### src/rtl/quad_decoder.sv
// Purpose: quadrature A/B decoder producing step/dir pulses and an n-bit wrapping position count.
// Latency: an a/b change stable before edge k updates o/step/dir at edge k+2.
// Backpressure: none; pins are sampled every cycle and en only gates counting, never phase tracking.
module quad_decoder #(
    parameter int unsigned       n    = 4,
    parameter logic [n-1:0]      INIT = n'(4'b1010)
) (
    input  logic         clk,
    input  logic         reset,
    input  logic         en,
    input  logic         clr,
    input  logic         a,
    input  logic         b,
    output logic [n-1:0] o,
    output logic         step,
    output logic         dir,
    output logic         err
);

    // Start-up sequence: two cycles to fill the synchronizer, one to prime prev.
    typedef enum logic [1:0] {
        WAIT0 = 2'd0,
        WAIT1 = 2'd1,
        PRIME = 2'd2,
        TRACK = 2'd3
    } state_t;

    state_t       state_q, state_d;
    logic [1:0]   s1_q, s1_d;
    logic [1:0]   s2_q, s2_d;
    logic [1:0]   prev_q, prev_d;
    logic [n-1:0] o_q, o_d;
    logic         step_q, step_d;
    logic         dir_q, dir_d;
    logic         err_q, err_d;

    logic         is_up;
    logic         is_down;
    logic         is_bad;
    logic         tracking;

    // State register for all flops; reset also restarts the start-up sequence.
    always_ff @(posedge clk) begin
        if (!reset) begin
            state_q <= WAIT0;
            s1_q    <= 2'b00;
            s2_q    <= 2'b00;
            prev_q  <= 2'b00;
            o_q     <= INIT;
            step_q  <= 1'b0;
            dir_q   <= 1'b0;
            err_q   <= 1'b0;
        end else begin
            state_q <= state_d;
            s1_q    <= s1_d;
            s2_q    <= s2_d;
            prev_q  <= prev_d;
            o_q     <= o_d;
            step_q  <= step_d;
            dir_q   <= dir_d;
            err_q   <= err_d;
        end
    end

    // Two-flop synchronizer for the asynchronous encoder pins, bits ordered {a,b}.
    always_comb begin
        s1_d = {a, b};
        s2_d = s1_q;
    end

    // Start-up FSM: walk to TRACK one state per cycle, then stay there.
    always_comb begin
        state_d = state_q;
        case (state_q)
            WAIT0:   state_d = WAIT1;
            WAIT1:   state_d = PRIME;
            PRIME:   state_d = TRACK;
            TRACK:   state_d = TRACK;
            default: state_d = WAIT0;
        endcase
    end

    // Classify the prev -> current Gray transition; equal phases classify as nothing.
    always_comb begin
        is_up   = 1'b0;
        is_down = 1'b0;
        is_bad  = 1'b0;
        case ({prev_q, s2_q})
            4'b00_01, 4'b01_11, 4'b11_10, 4'b10_00: is_up   = 1'b1;
            4'b01_00, 4'b11_01, 4'b10_11, 4'b00_10: is_down = 1'b1;
            4'b00_11, 4'b11_00, 4'b01_10, 4'b10_01: is_bad  = 1'b1;
            default: ;
        endcase
    end

    // Count, pulse and error update; clr overrides the count and error but not step/dir.
    always_comb begin
        tracking = (state_q == TRACK);
        prev_d   = prev_q;
        o_d      = o_q;
        step_d   = 1'b0;
        dir_d    = dir_q;
        err_d    = err_q;

        // prev follows s2 from PRIME onward, regardless of en or illegal steps.
        if (state_q == PRIME || tracking) begin
            prev_d = s2_q;
        end

        if (tracking && en && (is_up || is_down)) begin
            step_d = 1'b1;
            dir_d  = is_down;
            o_d    = is_up ? (o_q + 1'b1) : (o_q - 1'b1);
        end

        if (tracking && is_bad) begin
            err_d = 1'b1;
        end

        if (clr) begin
            o_d   = INIT;
            err_d = 1'b0;
        end
    end

    assign o    = o_q;
    assign step = step_q;
    assign dir  = dir_q;
    assign err  = err_q;

endmodule

### config.mk
export PLATFORM = ihp-sg13g2
export DESIGN_NAME = quad_decoder
export DESIGN_NICKNAME = d
export VERILOG_FILES = /design/src/rtl/quad_decoder.sv
export SDC_FILE = /design/constraint.sdc
export NUM_CORES = 1
export LEC_CHECK = 0
export ABC_CLOCK_PERIOD_IN_PS = 1300
export BUFFER_PORTS_ARGS = -buffer_cell sg13g2_buf_2
export CAP_MARGIN = 5
export CORE_AREA = 18 18 81 84
export CTS_CLUSTER_DIAMETER = 60
export DETAILED_ROUTE_END_ITERATION = 10
export DIE_AREA = 0 0 99 102
export GPL_ROUTABILITY_DRIVEN = 0
export PLACE_DENSITY = 0.6
export SETUP_SLACK_MARGIN = 0.02
export SLEW_MARGIN = 20
export SYNTH_ARGS = -nofsm -noshare
export SYNTH_HDL_FRONTEND = slang
export SYNTH_SLANG_ARGS = --single-unit
export TNS_END_PERCENT = 100
### constraint.sdc
create_clock -name clk -period 1.3 [get_ports clk]
set_clock_uncertainty 0.15 [all_clocks]
set_input_delay 0.26 -clock clk [delete_from_list [all_inputs] [get_ports clk]]
set_output_delay 0.26 -clock clk [all_outputs]
set_load 0.02 [all_outputs]
======== Word-level counts from Yosys, hierarchy flattened ========
Index checks and enable logic that the tools add are counted.
word-level totals
  register bits after elaboration ......... 15
  logic and storage cells ................. 43
  output and inout bits ................... 7
  bits of input ports ..................... 6
operators by class
  bitwise operators ....................... 1
  reductions and logical operators ........ 11
  add/subtract/negate cells ............... 2
  mux-type cells .......................... 6
  equality and inequality tests ........... 15
operator list
  kind                   count
  $eq A4 B4 Y1 const B   6
  $eq A4 B3 Y1 const B   3
  $reduce_or A4 Y1       3
  $eq A4 B2 Y1 const B   2
  $pmux W2 S3            1
  $add A4 B1 Y4 const B  1
  $eq A2 B2 Y1 const B   2
  $eq A4 B1 Y1 const B   1
  $mux W1                4
  $mux W4                1
  $reduce_or A2 Y1       2
  $sub A4 B1 Y4 const B  1
  $logic_and A1 B1 Y1    3
  $eq A2 B1 Y1 const B   1
  $logic_not A2 Y1       1
  $logic_or A1 B1 Y1     2
  $not A1 Y1             1

======== Depth between registers and ports, before layout ========
  depth after elaboration ................. 6
  depth in mapped cells ................... 4
  gate-level depth less buffers ........... 4

======== Worst setup path before layout ========
Ideal clock, no wire load.
  path type ............................... input to register
  start point ............................. in en
  end point ............................... reg o_q[3], in the netlist o[3]
  buffers on the path ..................... 0
  stages on the path ...................... 4
  library setup time ...................... 122 ps
  path slack .............................. 87 ps
  data required time ...................... 1028 ps
  data arrival time ....................... 941 ps
  cell sequence ........................... nand3_1 > or4_1 > o21ai_1 > mux2_1
between the ends
  word-level cells in the longest chain between the ends .. 2
RTL lines
  what                               RTL line  text
  start, declared                    10        input logic en,
  $logic_and A1 B1 Y1 (2 in series)  110       if (tracking && en && (is_up || is_down)) begin
  end signal, assigned               49        o_q <= INIT;
  end signal, assigned               58        o_q <= o_d;
  end, declared                      32        logic [n-1:0] o_q, o_d;
No other way between the ends.
A chain may end at the register's enable or synchronous reset.

======== Final worst setup path ========
  start point ............................. reg state_q[1]
  end point ............................... reg o_q[3], in the netlist o[3]
between the ends
  word-level cells in the longest chain between the ends .. 3
RTL lines
  what                               RTL line  text
  start, declared                    28        state_t state_q, state_d;
  start signal, assigned             54        state_q <= state_d;
  $eq A2 B2 Y1                       98        tracking = (state_q == TRACK);
  $logic_and A1 B1 Y1 (2 in series)  110
No other way between the ends.

==> metrics.txt <==
Highest Clock Rate=839 MHz; Hold Buf Count CTS=0; placeable core area=4010 um2; initial antenna violation count=0; diode insertion count for antenna repair=0; TritonCTS clock tree=done; Yosys top cell by area=sg13g2_dfrbpq_1; HPWL after detailed placement=1470 um; number of sinks on the clock net=15; required time of the critical path=1.22 ns; fin crit period=1.19 ns; pin count of the biggest net entering global routing=8; Worst setup EP type=flop; first-pass GRT wire length=3260 um; clock transition at the register clock pins on the worst setup and hold paths after CTS=0.05 ns; Post-Synthesis Cell Area=1290 um2; top fanout value on the critical path=7; Routed WL=1870 um; post-CTS setup buffer count=0; Top-Level Pins=13; number of library cell types mapped by synthesis=20; Max Cap Violations=0; clock latency on the worst-skew pair=0.18 ns; final count of negative-setup-slack endpoints=0; root cell of the clock tree=sg13g2_buf_2; total number of nets in the final design=112; vias per inst=4.86; Die Footprint=10,100 um2; post-detailed-route count of antenna-violating nets=0; Core Rows=17; ratio of cells with drive above 1 in the final layout=17.1%; IR Drop Worst-Case VDD=2520 uV; number of warnings printed during yosys synthesis=1; drt first pass iters=3; Worst R2R Setup Slack=0.11 ns; count of routing violations after the opening detailed-route iteration=26; post-synthesis to final-layout area growth=22.0%; CTS buffer count=5; all-layer global routing usage=3.11%; leakage dissipation=157 nW; type of element launching the critical path=flop; Crit path arrival time=1.11 ns; number of levels the H-tree was split into=2; total number of tap cells=0; number of vias in the routed layout=510; # resized after CTS=0; wire per inst=17.8 um; final number of hold-violating endpoints=0; pins over their fanout limit=0; via count of the first global-routing pass=544; #FFs+latches synth=15; setup repair after global routing missed its margin=no; largest cells by area after synthesis=sg13g2_dfrbpq_1, sg13g2_a21oi_1, sg13g2_and2_1; vertical extent of the die=102 um; share of the clock period used by the worst path=91.7%; max-slew violation total from the final report=0; leading cell types in the layout, fill and taps excluded=sg13g2_buf_2, sg13g2_dfrbpq_1, sg13g2_tiehi; I/O Buffers=12; maximum clock insertion buffer count=2; overall die width=99 um; filler cell count in the final layout=262; Layout Utilization=39.1%; register area share after synthesis=57.1%; hold crit path type=in -> reg; global route total overflow=0; Starting Density=32.1%; Avg Inst Size Synth=18.4 um2; instance count of the mapped netlist=70; Max transition margin=93.3%; type of the worst setup path=reg -> reg; commonest non-fill, non-tap cell in the layout=sg13g2_buf_2; Setup Total Neg Slack=0 ns; count of unresolved DRC violations after routing=0; run status=finished, final reports clean; cell area power density=544 nW/um2; Worst Tran Pin Value=0.169 ns; Synth top area share=57.1%
[Yosys cell counts (all sizes together)]
library cell / n
a21oi: 7
and2: 6
and3: 2
dfrbpq: 15
inv: 4
mux2: 3
nand2: 6
nand2b: 2
nand3: 2
nand4: 3
nor2: 2
nor2b: 2
nor3: 1
o21ai: 5
or2: 1
or3: 1
or4: 1
tiehi: 1
xnor2: 3
xor2: 3
[state kept, by name, indices dropped and copies added, names as in the netlist]
name	cells
dir	1
err	1
o	4
prev_q	2
s1_q	2
s2_q	2
state_q	2
step	1
[final timing paths]
kind / depth (start not counted) / start / end
worst max-delay path: 4 / state_q[1] / o[3]
worst min-delay path: 2 / a / s1_q[1]
worst max register to register: 4 / state_q[1] / o[3]
worst min register to register: 1 / s1_q[0] / s2_q[0]
[cells by family (layout without fill, tap and decap cells)]
| logic type | count (synthesis) | after routing | share of synthesized area (%) |
|---|---|---|---|
| buffers and inverters | 4 | 25 | 1.69 |
| multiplexers | 3 | 3 | 4.23 |
| other | 1 | 15 | 0.564 |
| AND/OR/NAND/NOR | 29 | 29 | 21.2 |
| flip-flops | 15 | 15 | 57.1 |
| AO/OA/AOI/OAI | 12 | 12 | 8.46 |
| XOR/XNOR | 6 | 6 | 6.77 |
[report_power, final]
part | switching (mW) | internal, mW
Combinational | 0.0227 | 0.0161
Clock | 0.102 | 0.0782
Sequential | 0.00788 | 0.627
[through the flow]
step | instances | power, mW | worst slack [ns] | hold WS [ns] | cell area (um2)
6_report | 105 | 0.854 | 0.108 | 0.0788 | 1570
5_1_grt | 105 | 0.891 | 0.0246 | 0.0599 | 1570
4_1_cts | 105 | 0.861 | 0.0924 | 0.0709 | 1570
3_5_place_dp | 99 | 0.681 | 0.0462 | 0.107 | 1520
3_3_place_gp | 99 | 0.680 | 0.0567 | 0.102 | 1520
2_1_floorplan | 84 | 0.666 | 0.0869 | 0.0986 | 1390
[routing by layer]
layer	GRT usage (%)	routed length (um)	up-vias
Metal4	0	15	0
Metal5	0	0	-
Metal2	8.65	1140	204
Metal3	4.24	711	2
Metal1	-	-	304
[worst max-delay path, cell delays in order, from the launching register on]
cell and delay, ns:
sg13g2_dfrbpq_1 0.25, sg13g2_nand3_1 0.12, sg13g2_or4_1 0.26, sg13g2_o21ai_1 0.12
sg13g2_mux2_1 0.18
[layout make-up]
| class | instances | area [um2] | area share (%) |
|---|---|---|---|
| clock inverters | 1 | 5.44 | 0.347 |
| repair buffers | 15 | 131 | 8.32 |
| multi-input cells | 50 | 523 | 33.3 |
| inverters | 4 | 21.8 | 1.39 |
| flip-flops and latches | 15 | 735 | 46.8 |
| tie cells | 15 | 109 | 6.94 |
| clock buffers | 5 | 45.4 | 2.89 |
(Power assumes the default switching activity.)
